$ cat src/rtl/logic_equiv_sweeper.sv
// Exhaustive equivalence sweeper: evaluates two selectable bitwise functions over
// every (a,b) operand pair, streaming per-vector results and a mismatch summary.
module logic_equiv_sweeper #(
  parameter int unsigned WIDTH = 2
) (
  input  logic               clk,
  input  logic               rst_n,
  input  logic               start,
  input  logic [2:0]         op_a,
  input  logic [2:0]         op_b,
  output logic               busy,
  output logic               done,
  output logic               vec_valid,
  output logic [WIDTH-1:0]   vec_a,
  output logic [WIDTH-1:0]   vec_b,
  output logic [WIDTH-1:0]   out_a,
  output logic [WIDTH-1:0]   out_b,
  output logic               mismatch,
  output logic [2*WIDTH:0]   mism_count,
  output logic               first_valid,
  output logic [WIDTH-1:0]   first_a,
  output logic [WIDTH-1:0]   first_b,
  output logic               equiv
);

  localparam int unsigned IW = 2 * WIDTH;
  localparam logic [IW-1:0] LAST_IDX = '1;

  typedef enum logic [1:0] {
    S_IDLE,
    S_RUN,
    S_DONE
  } state_t;

  state_t          state_q, state_d;
  logic [IW-1:0]   idx_q;
  logic [2:0]      sel_a_q, sel_b_q;
  logic            launch;
  logic            running;
  logic [WIDTH-1:0] cur_a, cur_b, f_a, f_b;
  logic            cur_mism;

  function automatic logic [WIDTH-1:0] eval_op(input logic [2:0] op,
                                               input logic [WIDTH-1:0] a,
                                               input logic [WIDTH-1:0] b);
    logic [WIDTH-1:0] r;
    r = '0;
    case (op)
      3'd0: r = a & b;
      3'd1: r = a | b;
      3'd2: r = ~(a & b);
      3'd3: r = ~(a | b);
      3'd4: r = a ^ b;
      3'd5: r = ~(a ^ b);
      3'd6: r = a & ~b;
      3'd7: r = ~a & b;
    endcase
    return r;
  endfunction

  always_comb begin
    state_d = state_q;
    launch  = 1'b0;
    case (state_q)
      S_IDLE, S_DONE: begin
        if (start) begin
          launch  = 1'b1;
          state_d = S_RUN;
        end
      end
      S_RUN: begin
        if (idx_q == LAST_IDX) state_d = S_DONE;
      end
      default: state_d = S_IDLE;
    endcase
  end

  always_comb begin
    running  = (state_q == S_RUN);
    busy     = running;
    done     = (state_q == S_DONE);
    equiv    = done && (mism_count == '0);
    cur_a    = idx_q[IW-1:WIDTH];
    cur_b    = idx_q[WIDTH-1:0];
    f_a      = eval_op(sel_a_q, cur_a, cur_b);
    f_b      = eval_op(sel_b_q, cur_a, cur_b);
    cur_mism = (f_a != f_b);
  end

  always_ff @(posedge clk or negedge rst_n) begin
    if (!rst_n) begin
      state_q <= S_IDLE;
      idx_q   <= '0;
      sel_a_q <= '0;
      sel_b_q <= '0;
    end else begin
      state_q <= state_d;
      if (launch) begin
        sel_a_q <= op_a;
        sel_b_q <= op_b;
        idx_q   <= '0;
      end else if (running && idx_q != LAST_IDX) begin
        idx_q <= idx_q + 1'b1;
      end
    end
  end

  // Result stage: one-cycle-late copy of the vector evaluated during RUN.
  always_ff @(posedge clk or negedge rst_n) begin
    if (!rst_n) begin
      vec_valid   <= 1'b0;
      vec_a       <= '0;
      vec_b       <= '0;
      out_a       <= '0;
      out_b       <= '0;
      mismatch    <= 1'b0;
      mism_count  <= '0;
      first_valid <= 1'b0;
      first_a     <= '0;
      first_b     <= '0;
    end else begin
      vec_valid <= running;
      mismatch  <= running && cur_mism;
      if (running) begin
        vec_a <= cur_a;
        vec_b <= cur_b;
        out_a <= f_a;
        out_b <= f_b;
        if (cur_mism) begin
          mism_count <= mism_count + (IW+1)'(1);
          if (!first_valid) begin
            first_valid <= 1'b1;
            first_a     <= cur_a;
            first_b     <= cur_b;
          end
        end
      end else if (launch) begin
        mism_count  <= '0;
        first_valid <= 1'b0;
        first_a     <= '0;
        first_b     <= '0;
      end
    end
  end

endmodule

$ cat config.mk
export PLATFORM = asap7
export DESIGN_NAME = logic_equiv_sweeper
export DESIGN_NICKNAME = d
export VERILOG_FILES = /design/src/rtl/logic_equiv_sweeper.sv
export SDC_FILE = /design/constraint.sdc
export NUM_CORES = 1
export LEC_CHECK = 0
export BUFFER_PORTS_ARGS = -buffer_cell BUFx2_ASAP7_75t_R
export CORE_ASPECT_RATIO = 1.75
export CORE_MARGIN = 3
export CORE_UTILIZATION = 47
export CORNER = WC
export DETAILED_ROUTE_END_ITERATION = 12
export PLACE_DENSITY = 0.66
export SETUP_SLACK_MARGIN = 30.0
export SLEW_MARGIN = 20
export SYNTH_ARGS = -nofsm -noshare
export SYNTH_HDL_FRONTEND = slang
export SYNTH_SLANG_ARGS = --single-unit
$ cat constraint.sdc
# times in ps, capacitances in fF
create_clock -name clk -period 665 [get_ports clk]
set_input_delay 0 -clock clk [delete_from_list [all_inputs] [get_ports clk]]
set_output_delay 0 -clock clk [all_outputs]
set_load 2 [all_outputs]
# After elaboration in Yosys (flattened, before gate mapping)
# Cells that the tools add are included.
word_totals:
  reg_bits: 32
  input_bits: 9
  output_inout_bits: 23
  word_cells: 84
classes:
  addsub: 2
  eq_ne: 23
  mux: 22
  n_bitwise: 10
  reduce_logical: 13
op_table:
  columns: ["op", "count"]
  rows:
  - ["2-bit case mux with 8 select lines", 2]
  - ["3-bit == test (second input constant)", 8]
  - ["2-bit two-way mux", 9]
  - ["5-bit two-way mux", 3]
  - ["3-bit by 2-bit == test with 1-bit output (second input constant)", 4]
  - ["2-bit NOT", 5]
  - ["4-bit two-way mux", 2]
  - ["2-bit bitwise AND", 3]
  - ["3-bit by 1-bit == test with 1-bit output (second input constant)", 2]
  - ["3-bit logical NOT", 2]
  - ["5-bit by 1-bit adder with 5-bit output (second input constant)", 1]
  - ["5-bit logical NOT", 1]
  - ["1-bit two-way mux", 5]
  - ["4-bit by 1-bit adder with 4-bit output (second input constant)", 1]
  - ["4-bit == test (second input constant)", 1]
  - ["2-bit by 1-bit != test with 1-bit output (second input constant)", 2]
  - ["2-bit != test (second input constant)", 2]
  - ["4-bit != test (second input constant)", 1]
  - ["2-bit case mux with 2 select lines", 1]
  - ["2-bit AND reduction", 2]
  - ["2-bit nonzero test", 2]
  - ["1-bit logical AND", 3]
  - ["3-bit AND reduction", 1]
  - ["2-bit by 1-bit == test with 1-bit output (second input constant)", 1]
  - ["other kinds (6)", 6]

# Longest topological paths before layout
# Gate-level depths: netlist (run 1).
logic_depth:
  word_depth: 6
  mapped_depth: 11
  depth_no_buf: 8

# Worst setup path before layout (run 1)
# Ideal clock, no wire load.
synth_path:
  path_kind: "reg-to-reg"
  startpoint: "register idx_q[0]"
  endpoint: "register mism_count[1]"
  setup_time_ps: 40.3
  arrival_ps: 522.0
  setup_slack_ps: 102.7
  path_stages_with_launch: 11
  path_buffers: 3
  cell_sequence: "DFFASRHQNx1 BUFx2 OA211x2 OA31x2 OR4x1 XOR2x2 OA21x2 BUFx6f OR2x6 BUFx12f OAI22x1"
synth_between:
  elab_chain_len: 6
synth_rtl:
  columns: ["element", "line_no", "text"]
  rows:
  - ["start, declared", "36", "logic [IW-1:0] idx_q;"]
  - ["start signal, assigned", "103", "idx_q <= idx_q + 1'b1;"]
  - ["2-bit NOT (tied with other cells)", "55", "3'd6: r = a & ~b;"]
  - ["2-bit bitwise AND (tied with other cells)", "55", null]
  - ["2-bit case mux with 8 select lines", "48", "case (op)"]
  - ["2-bit != test (*)", "87", "cur_mism = (f_a != f_b);"]
  - ["2-bit by 1-bit != test with 1-bit output (no line) (*)", null, null]
  - ["2-bit AND reduction (no line) (*)", null, null]
  - ["end signal, assigned", "130", "mism_count <= mism_count + (IW+1)'(1);"]
  - ["end, declared", "19", "output logic [2*WIDTH:0] mism_count,"]
# Every way passes the cells marked *; elsewhere a longest branch is shown, timed or not.
# A chain may end at the register's enable or synchronous reset.

# Worst setup path after layout (run 1)
layout_path:
  startpoint: "register idx_q[0]"
  endpoint: "register mism_count[2]"
# The elaborated chain is that of the path after synthesis.

==> impl_metrics.py, run 1 <==
metrics = {
    "run_status": {
        "status": "finished with violations",
        "violations": "hold timing",
    },
    "clock_network": {
        "cts-buffers-inserted": 5,
        "clk_path_buf_depth": 2,
        "cts-resized-gates": 0,
        "cts_tree": "done",
        "clk_latency_ps": 79,
        "cts_root_buf": "BUFx2",
        "postCtsSetupBuffers": 0,
        "ctsHoldBuffers": 22,
        "path_clk_slew_ps": 48,
        "cts_max_level": 2,
        "cts.sinks": 32,
    },
    "floorplanning": {
        "die_y_um": 16.6,
        "rows": 38,
        "fp.dieW_um": 12.0,
        "initial_core_util_pct": 48.7,
        "ioPinCount": 32,
        "core_region_area_um2": 61.5,
        "die-area_um2": 199,
    },
    "final_layout": {
        "drive_gt1_share_pct": 38.9,
        "stdcell_count": 379,
        "n_antenna_cell": 0,
        "area_growth_pct": 24.3,
        "fin_nets": 311,
        "utilization_pct": 60.6,
        "final_common_cell": "BUFx2",
        "final_area_um2": 37.2,
        "final_cell_mix": "BUFx2 (66), DFFASRHQNx1 (32), TIEHIx1 (32)",
        "fill_cells": 352,
    },
    "timing": {
        "hold_slack_ps": -1.69,
        "fin_skew_ps": 7.92,
        "fmax_mhz": 1720,
        "worst_pin_slew_ps": 215,
        "layout_setup_ws_ps": 82.0,
        "setup_viol": 0,
        "setup_tns_ps": 0,
        "rsz0062_at_grt": "no",
        "finalHoldViolCount": 6,
        "fin_crit_sh_pct": 87.7,
        "slew_violations": 0,
        "slew_headroom_pct": 32.9,
        "min_period_ps": 583,
    },
    "detailed_routing": {
        "drt-m2-wl_um": 208,
        "dr_wl_m3_um": 389,
        "dr.pass1.iters": 2,
        "drc": 0,
        "drt-total-wl_um": 683,
        "dr_wl_m4_um": 67,
        "via_per_inst": 5.87,
        "vias": 2223,
        "first_iter_violations": 62,
        "ant_nets": 0,
        "wire_per_inst_um": 1.80,
    },
    "synth": {
        "syn_avg_cell_area_um2": 0.136,
        "synth_flop_cell": "DFFASRHQNx1",
        "synth_cells": 220,
        "ys_ff_latch": 32,
        "seq_area_frac_synth_pct": 40.5,
        "syn-cell-area_um2": 29.9,
        "synth.distinct_cells": 31,
        "async_reset_ff_share_pct": 100,
        "yosys_warnings": 1,
    },
    "worst_setup_path": {
        "crit_path_max_fanout": 8,
        "reg2regPathDepth": 8,
        "crit_type": "flip-flop to flip-flop",
        "cp-end-kind": "flip-flop",
        "arrival_ps": 633,
        "cp.required_ps": 715,
        "reg2reg_slack_ps": 82,
        "rr_endpoint": "mism_count[2]$_DFFE_PN0P_",
        "start_kind": "flip-flop",
        "worst_r2r_startpoint": "idx_q[0]$_DFFE_PN0P_",
    },
    "power_and_ir_drop": {
        "sw_frac_of_total_pct": 42.7,
        "p_sw_mw": 0.164,
        "power_frac_seq_pct": 27.2,
        "p_leak_nw": 349,
        "internal_power_mw": 0.220,
        "power_density_nw_per_um2": 10300,
        "finalPower_mw": 0.384,
        "clockPowerShare_pct": 9.2,
        "power_frac_comb_pct": 63.7,
        "ir_worst_vdd_mv": 2.39,
    },
    "grt": {
        "grt_first_pass_wirelength_mm": 1.10,
        "first_global_vias": 2160,
        "grt_max_degree": 33,
        "grt_use_total_pct": 4.24,
        "grt_remaining_overflow": 0,
    },
    "worst_hold_path": {
        "hold_class": "input port to async pin",
    },
    "placement": {
        "post-place-ws_ps": 91.4,
        "port_buffers": 31,
        "place_area_um2": 34.7,
        "dp_cells": 349,
        "dp_hpwl_um": 524,
        "place_congestion": 0.498,
    },
    "run": {
        "max-cap-violations": 0,
    },
}
## final cells by class
| class | count | area (µm²) | share of cell area, % |
|---|---|---|---|
| flip-flops and latches | 32 | 12.1 | 32.6 |
| multi-input cells | 138 | 14.7 | 39.4 |
| inverters | 32 | 1.43 | 3.84 |
| well taps | 76 | 2.22 | 5.95 |
| repair buffers | 61 | 4.45 | 11.9 |
| clock buffers | 8 | 0.948 | 2.55 |
| tie cells | 32 | 1.40 | 3.76 |
## state kept, by name, indices dropped and copies added (netlist names)
| register | count |
|---|---|
| vec_a | 2 |
| sel_b_q | 3 |
| out_b | 2 |
| idx_q | 4 |
| vec_b | 2 |
| first_valid | 1 |
| sel_a_q | 3 |
| state_q | 2 |
| first_a | 2 |
| mismatch | 1 |
| mism_count | 5 |
| first_b | 2 |
| vec_valid | 1 |
| out_a | 2 |
## per-layer routing
| metal | up-vias | part of all wire, % | track usage (%) |
|---|---|---|---|
| M1 | 878 | - | - |
| M2 | 1227 | 30 | 7.06 |
| M3 | 94 | 57 | 9.86 |
| M4 | 22 | 9.8 | 2.20 |
| M5 | 2 | 2.6 | 1.28 |
| M6 | 0 | 0 | 0 |
| M7 | - | 0 | 0 |
## worst max-delay path, stage by stage, from the launching register on
cell and delay, ps:
DFFASRHQNx1 129, INVx1 69, AND4x1 47, OA31x2 37, OR4x1 71, XOR2x2 57, OA21x2 56, NOR2x1 39
AO221x1 49
## cells by family (layout without fill, tap and decap cells)
kind of cell,count (synthesis),after routing,share of synthesized area [%]
and+or+nand+nor,70,70,21.9
AOI/OAI and AO/OA,58,58,22.2
buffers and inverters,49,101,10.4
DFF,32,32,40.5
xor gates and xnor gates,6,6,3.21
adders and majority gates,4,4,1.75
other,1,32,0.146
## power groups by stage
stage                     registers (mW)  clock network [mW]  logic (mW)
final                              0.104              0.0352       0.245
after global routing               0.106              0.0367       0.259
after CTS                          0.104              0.0355       0.247
after detailed placement           0.106                   0       0.244
after global placement             0.105                   0       0.243
after floorplan                   0.0927                   0       0.242
## synth_stat cells, types with 2 or more instances
cell type     n  share of area, %
AND2x2        5               1.5
AND2x4        2              0.97
AND3x1       12               3.5
AND4x1        7               2.4
AO21x1       16               4.7
AO221x1       2              0.97
AOI211x1      2               1.2
AOI21x1       2              0.78
BUFx2        11               2.7
BUFx3         2              0.58
BUFx6f        3               1.5
DFFASRHQNx1  32                41
INVx1        30               4.4
INVx2         2              0.39
MAJx2         4               1.8
NAND2x1      15               4.4
NOR2x1        7               2.0
OA211x2       8               3.1
OA21x2       15               5.1
OA22x2        2              0.97
OA31x2        2               1.5
OAI21x1       5               1.9
OAI22x1       4               1.9
OR2x2         2              0.58
OR3x1        11               3.2
OR4x1         8               2.7
XNOR2x2       2               1.1
XOR2x2        4               2.1
## worst max path at each step
stage / startpoint / endpoint / depth (start not counted)
finish: idx_q[0]$_DFFE_PN0P_ / mism_count[2]$_DFFE_PN0P_ / 8
global route: idx_q[0]$_DFFE_PN0P_ / mism_count[2]$_DFFE_PN0P_ / 8
CTS: idx_q[0]$_DFFE_PN0P_ / mism_count[2]$_DFFE_PN0P_ / 8
detailed placement: idx_q[0]$_DFFE_PN0P_ / mism_count[2]$_DFFE_PN0P_ / 8
global placement: idx_q[0]$_DFFE_PN0P_ / mism_count[2]$_DFFE_PN0P_ / 8
floorplan: idx_q[0]$_DFFE_PN0P_ / mism_count[1]$_DFFE_PN0P_ / 10
Note: power is estimated with default switching activity, not from simulation.
==> run 2, diff against run 1 <==
--- a/config.mk
+++ b/config.mk
@@ -10,6 +10,6 @@
 export CORE_MARGIN = 3
-export CORE_UTILIZATION = 47
+export CORE_UTILIZATION = 55
 export CORNER = WC
 export DETAILED_ROUTE_END_ITERATION = 12
-export PLACE_DENSITY = 0.66
+export PLACE_DENSITY = 0.75
 export SETUP_SLACK_MARGIN = 30.0
==> constraint.sdc (replaced) <==
# times in ps, capacitances in fF
create_clock -name clk -period 665 [get_ports clk]
set_input_delay 133 -clock clk [delete_from_list [all_inputs] [get_ports clk]]
set_output_delay 133 -clock clk [all_outputs]
set_load 2 [all_outputs]
==> impl_metrics.py, run 2 (synthesis gave the netlist of run 1 again) <==
metrics = {
    "run_status": {
        "status": "completed",
    },
    "detailed_routing": {
        "ant_nets": 0,
        "first_iter_violations": 39,
        "vias": 2131,
        "drt-total-wl_um": 629,
        "wire_per_inst_um": 1.80,
        "drt-m2-wl_um": 207,
        "dr_wl_m3_um": 346,
        "drc": 0,
        "top_layer": "M5",
        "dr.pass1.iters": 4,
        "dr_wl_m4_um": 55,
        "via_per_inst": 6.09,
    },
    "worst_setup_path": {
        "cp_cell_sequence": "INVx1 > OA211x2 > OA31x2 > OR4x1 > XOR2x2 > OA21x2 > NOR2x1 > AO221x1",
        "cp.required_ps": 715,
        "worst_r2r_startpoint": "sel_a_q[1]$_DFFE_PN0P_",
        "cp-end-kind": "flip-flop",
        "slowest_delay_ps": 146,
        "reg2regPathDepth": 8,
        "reg2reg_slack_ps": 65,
        "crit_type": "flip-flop to flip-flop",
        "arrival_ps": 649,
        "rr_endpoint": "mism_count[2]$_DFFE_PN0P_",
        "crit_path_max_fanout": 10,
        "start_kind": "flip-flop",
        "crit_family": "compound AO/OA/AOI/OAI gates",
        "slowest_stage": "DFFASRHQNx1",
        "critPathBufInv": 1,
    },
    "timing": {
        "slew_violations": 0,
        "layout_setup_ws_ps": 65.2,
        "fmax_mhz": 1670,
        "setup_tns_ps": 0,
        "setup_viol": 0,
        "rsz0062_at_grt": "no",
        "slew_headroom_pct": 31.9,
        "finalHoldViolCount": 0,
        "fin_skew_ps": 7.37,
        "hold_slack_ps": 88.4,
        "worst_pin_slew_ps": 218,
        "min_period_ps": 600,
        "fin_crit_sh_pct": 90.2,
    },
    "clock_network": {
        "path_clk_slew_ps": 48,
        "cts_root_buf": "BUFx2",
        "cts_max_level": 2,
        "cts-buffers-inserted": 5,
        "clk_path_buf_depth": 2,
        "cts.sinks": 32,
        "ctsHoldBuffers": 0,
        "cts-resized-gates": 0,
        "postCtsSetupBuffers": 0,
        "cts_tree": "done",
        "clk_latency_ps": 77,
    },
    "placement": {
        "port_buffers": 31,
        "post-place-ws_ps": 79.2,
        "place_congestion": 0.516,
        "dp_hpwl_um": 493,
    },
    "final_layout": {
        "fill_cells": 307,
        "largestRegisters": "mism_count x5, idx_q x4",
        "final_common_cell": "BUFx2",
        "drive_gt1_share_pct": 34.3,
        "largest_reg_flops": 5,
        "n_antenna_cell": 0,
        "multiInputGateArea_um2": 14.7,
        "area_growth_pct": 18.4,
        "final_cell_mix": "BUFx2 (43), DFFASRHQNx1 (32), TIEHIx1 (32)",
        "top_register": "mism_count",
        "seqCellArea_um2": 12.1,
        "fin_nets": 288,
    },
    "floorplanning": {
        "ioPinCount": 32,
        "initial_core_util_pct": 57.5,
        "die-area_um2": 182,
        "rows": 35,
        "die_y_um": 15.8,
        "fp.dieW_um": 11.6,
        "core_region_area_um2": 52.1,
    },
    "grt": {
        "grt_remaining_overflow": 0,
        "grt_max_degree": 33,
        "grt_first_pass_wirelength_um": 984,
        "grt_use_total_pct": 4.24,
        "first_global_vias": 2020,
    },
    "power_and_ir_drop": {
        "p_leak_nw": 322,
        "ir_worst_vdd_mv": 5.75,
        "finalPower_mw": 0.381,
        "power_density_nw_per_um2": 10700,
    },
    "worst_hold_path": {
        "hold_class": "input port to async pin",
    },
    "run": {
        "max-cap-violations": 0,
    },
}
-- run 2: cell types whose count changed in the layout (fill, tap and decap cells not counted) --
cell     previous run  this run
BUFx2              66        43
NAND2x1            15        14
NAND2x2             0         1
-- run 2: worst register-to-register path: stages, from the launching register on --
cell,delay (ps)
DFFASRHQNx1,146
INVx1,49
OA211x2,71
OA31x2,38
OR4x1,67
XOR2x2,55
OA21x2,57
NOR2x1,39
AO221x1,50
-- run 2: metal layers --
metal	GRT usage, %	vias to the layer above
M1	-	832
M4	1.75	24
M7	0	-
M3	9.68	107
M6	0	0
M2	7.58	1168
M5	1.35	0
-- run 2: how the worst max path moves through the flow --
| stage | startpoint | endpoint | slack, ps | depth (start not counted) |
|---|---|---|---|---|
| floorplan | idx_q[0]$_DFFE_PN0P_ | mism_count[1]$_DFFE_PN0P_ | 103 | 10 |
| global route | sel_a_q[1]$_DFFE_PN0P_ | mism_count[2]$_DFFE_PN0P_ | 46 | 8 |
| CTS | state_q[0]$_DFFE_PN0P_ | busy | 58 | 5 |
| global placement | sel_a_q[1]$_DFFE_PN0P_ | mism_count[2]$_DFFE_PN0P_ | 86 | 8 |
| finish | sel_a_q[1]$_DFFE_PN0P_ | mism_count[2]$_DFFE_PN0P_ | 65 | 8 |
| detailed placement | sel_a_q[1]$_DFFE_PN0P_ | mism_count[2]$_DFFE_PN0P_ | 79 | 8 |
-- run 2: through the flow --
stage	cells	cell area [µm²]	util [%]
2_1_floorplan	251	31.3	-
3_3_place_gp	342	34.4	66.2
3_5_place_dp	342	34.4	66.2
4_1_cts	350	35.4	68.0
5_1_grt	350	35.4	68.1
6_report	350	35.4	68.1
-- run 2: power by group --
group / total [mW] / leakage [nW] / switching (mW) / internal [mW]
Combinational: 0.239 / 229 / 0.120 / 0.119
Sequential: 0.106 / 77.1 / 0.0275 / 0.0789
Clock: 0.0350 / 16.5 / 0.0152 / 0.0198
-- run 2: layout make-up --
class                      count  share of cell area (%)
multi-input combinational    138                    41.5
sequential                    32                    34.2
timing repair buffer          38                    7.82
tap                           70                    5.76
inverter                      32                    4.03
tie                           32                    3.95
clock buffer                   8                    2.67
==> run 3, diff against run 2 <==
- ABC_AREA: not set -> 1
- PLACE_DENSITY: 0.75 -> 0.74
==> impl_metrics.py, run 3 <==
metrics = {
    "synth": {
        "synth_cells": 263,
        "synth_most_common_cell": "NAND2x1",
        "async_reset_ff_share_pct": 100,
        "syn-cell-area_um2": 36.0,
        "ys_top_cells_by_count": "NAND2x1 (46), DFFASRHQNx1 (32), INVx1 (26)",
        "syn_avg_cell_area_um2": 0.137,
        "seq_area_frac_synth_pct": 33.7,
        "synth_flop_cell": "DFFASRHQNx1",
        "synth_top_area_share_pct": 33.7,
        "yosys_warnings": 1,
        "ys_ff_latch": 32,
        "synth.largest_area_cell": "DFFASRHQNx1",
        "synth.distinct_cells": 31,
        "ys_top_cells_by_area": "DFFASRHQNx1 (34%), NAND2x1 (11%), NAND3x1 (7.1%), NOR2x1 (6.1%), NAND2x2 (4.9%)",
    },
    "placement": {
        "port_buffers": 31,
        "dp_hpwl_um": 587,
        "place_congestion": 0.520,
        "post-place-ws_ps": 85.9,
    },
    "worst_setup_path": {
        "start_kind": "flip-flop",
        "arrival_ps": 630,
        "cp.required_ps": 713,
        "crit_path_max_fanout": 8,
        "crit_type": "flip-flop to flip-flop",
        "cp-end-kind": "flip-flop",
    },
    "floorplanning": {
        "ioPinCount": 32,
        "die_y_um": 16.7,
        "fp.dieW_um": 12.1,
        "core_region_area_um2": 62.1,
        "initial_core_util_pct": 58.0,
        "rows": 38,
        "die-area_um2": 202,
    },
    "final_layout": {
        "n_antenna_cell": 0,
        "largestRegisters": "mism_count x5, idx_q x4",
        "fill_cells": 366,
        "final_common_cell": "NAND2x1",
        "area_growth_pct": 11.3,
        "top_register": "mism_count",
        "final_cell_mix": "NAND2x1 (46), BUFx2 (40), DFFASRHQNx1 (32), TIEHIx1 (32), INVx1 (26)",
        "fin_nets": 326,
        "drive_gt1_share_pct": 26.7,
        "largest_reg_flops": 5,
    },
    "detailed_routing": {
        "dr.pass1.iters": 4,
        "vias": 2194,
        "wire_per_inst_um": 1.77,
        "ant_nets": 0,
        "drc": 0,
        "via_per_inst": 5.57,
        "first_iter_violations": 35,
        "drt-total-wl_um": 697,
    },
    "clock_network": {
        "clk_path_buf_depth": 2,
        "cts_tree": "done",
        "path_clk_slew_ps": 46,
        "clk_latency_ps": 76,
        "cts-buffers-inserted": 5,
        "postCtsSetupBuffers": 0,
        "ctsHoldBuffers": 0,
        "cts_root_buf": "BUFx2",
        "cts_max_level": 2,
        "cts-resized-gates": 0,
        "cts.sinks": 32,
    },
    "timing": {
        "fin_skew_ps": 7.98,
        "slew_headroom_pct": 33.4,
        "fmax_mhz": 1720,
        "rsz0062_at_grt": "no",
        "min_period_ps": 582,
        "layout_setup_ws_ps": 82.9,
        "fin_crit_sh_pct": 87.5,
        "setup_tns_ps": 0,
        "setup_viol": 0,
        "slew_violations": 0,
        "worst_pin_slew_ps": 213,
        "finalHoldViolCount": 0,
    },
    "grt": {
        "grt_max_degree": 33,
        "grt_first_pass_wirelength_mm": 1.09,
        "first_global_vias": 2157,
        "grt_use_total_pct": 4.24,
        "grt_remaining_overflow": 0,
    },
    "worst_hold_path": {
        "hold_class": "input port to flip-flop",
    },
    "power_and_ir_drop": {
        "finalPower_mw": 0.402,
        "ir_worst_vdd_mv": 1.87,
        "p_leak_nw": 347,
        "power_density_nw_per_um2": 10000,
    },
    "run_status": {
        "status": "completed",
    },
    "run": {
        "max-cap-violations": 0,
    },
}
[run 3: cell count changes in the layout (fill, tap and decap cells not counted), moves of 7 or more]
cell | previous run | this run
NAND3x1 | 0 | 16
NOR2x1 | 7 | 25
NAND2x1 | 14 | 46
OR3x1 | 11 | 1
OR4x1 | 8 | 0
AND4x1 | 7 | 0
OA21x2 | 15 | 2
NAND2x2 | 1 | 12
[run 3: routing by layer]
layer / vias to the layer above / global-route usage, % / routed length [µm]
M3: 79 / 10.1 / 406
M7: - / 0 / 0
M5: 2 / 1.86 / 37
M2: 1210 / 6.16 / 186
M4: 25 / 2.30 / 67
M6: 0 / 0 / 0
M1: 878 / - / -
[run 3: critical path, stage by stage, from the launching register on]
cell         delay [ps]
DFFASRHQNx1         160
NOR2x2               77
NAND3x1              48
NAND2x1              21
NOR2x1               27
NAND2x2              24
XNOR2x2              49
NAND2x1              15
AOI21x1              66
OAI21x1              39
NAND2x2              25
[run 3: final cells by class]
class | instances | area, µm² | share of cell area [%]
tap | 76 | 2.22 | 5.53
inverter | 38 | 1.92 | 4.80
multi-input combinational | 175 | 19.3 | 48.2
sequential | 32 | 12.1 | 30.3
timing repair buffer | 33 | 2.41 | 6.00
clock buffer | 8 | 0.685 | 1.71
tie | 32 | 1.40 | 3.49
[run 3: cells by family after synthesis]
family	Yosys count	share of synthesized area (%)
and+or+nand+nor	131	39.3
buffers and inverters	55	12.5
AOI/OAI and AO/OA	35	10.1
DFF	32	33.7
xor gates and xnor gates	9	4.25
other	1	0.122
[run 3: final timing paths]
| check | from | to | slack (ps) | depth (start not counted) |
|---|---|---|---|---|
| worst max-delay path | idx_q[2]$_DFFE_PN0P_ | first_b[1]$_DFFE_PN0P_ | 83 | 10 |
| worst min-delay path | op_b[2] | sel_b_q[2]$_DFFE_PN0P_ | 80 | 2 |
| worst max register to register | idx_q[2]$_DFFE_PN0P_ | first_b[1]$_DFFE_PN0P_ | 83 | 10 |
| worst min register to register | mism_count[3]$_DFFE_PN0P_ | mism_count[3]$_DFFE_PN0P_ | 89 | 1 |
| max in group asynchronous | rst_n | vec_b[1]$_DFFE_PN0P_ | 520 | 1 |
| min in group asynchronous | rst_n | sel_a_q[0]$_DFFE_PN0P_ | 85 | 1 |
[run 3: power by group]
part	total [mW]	leakage (nW)	switching, mW	internal [mW]
clock network	0.0265	9.90	0.0143	0.0122
logic	0.270	263	0.163	0.106
registers	0.106	73.8	0.0316	0.0743
[run 3: per-stage QoR]
step	cell area, µm²	utilization (%)	cells	hold WS (ps)
6_report	40.1	64.6	394	80.1
5_1_grt	40.1	64.6	394	72.9
4_1_cts	40.1	64.6	394	77.3
3_5_place_dp	39.4	63.5	386	89.9
3_3_place_gp	39.4	63.5	386	89.9
2_1_floorplan	37.4	-	294	82.9
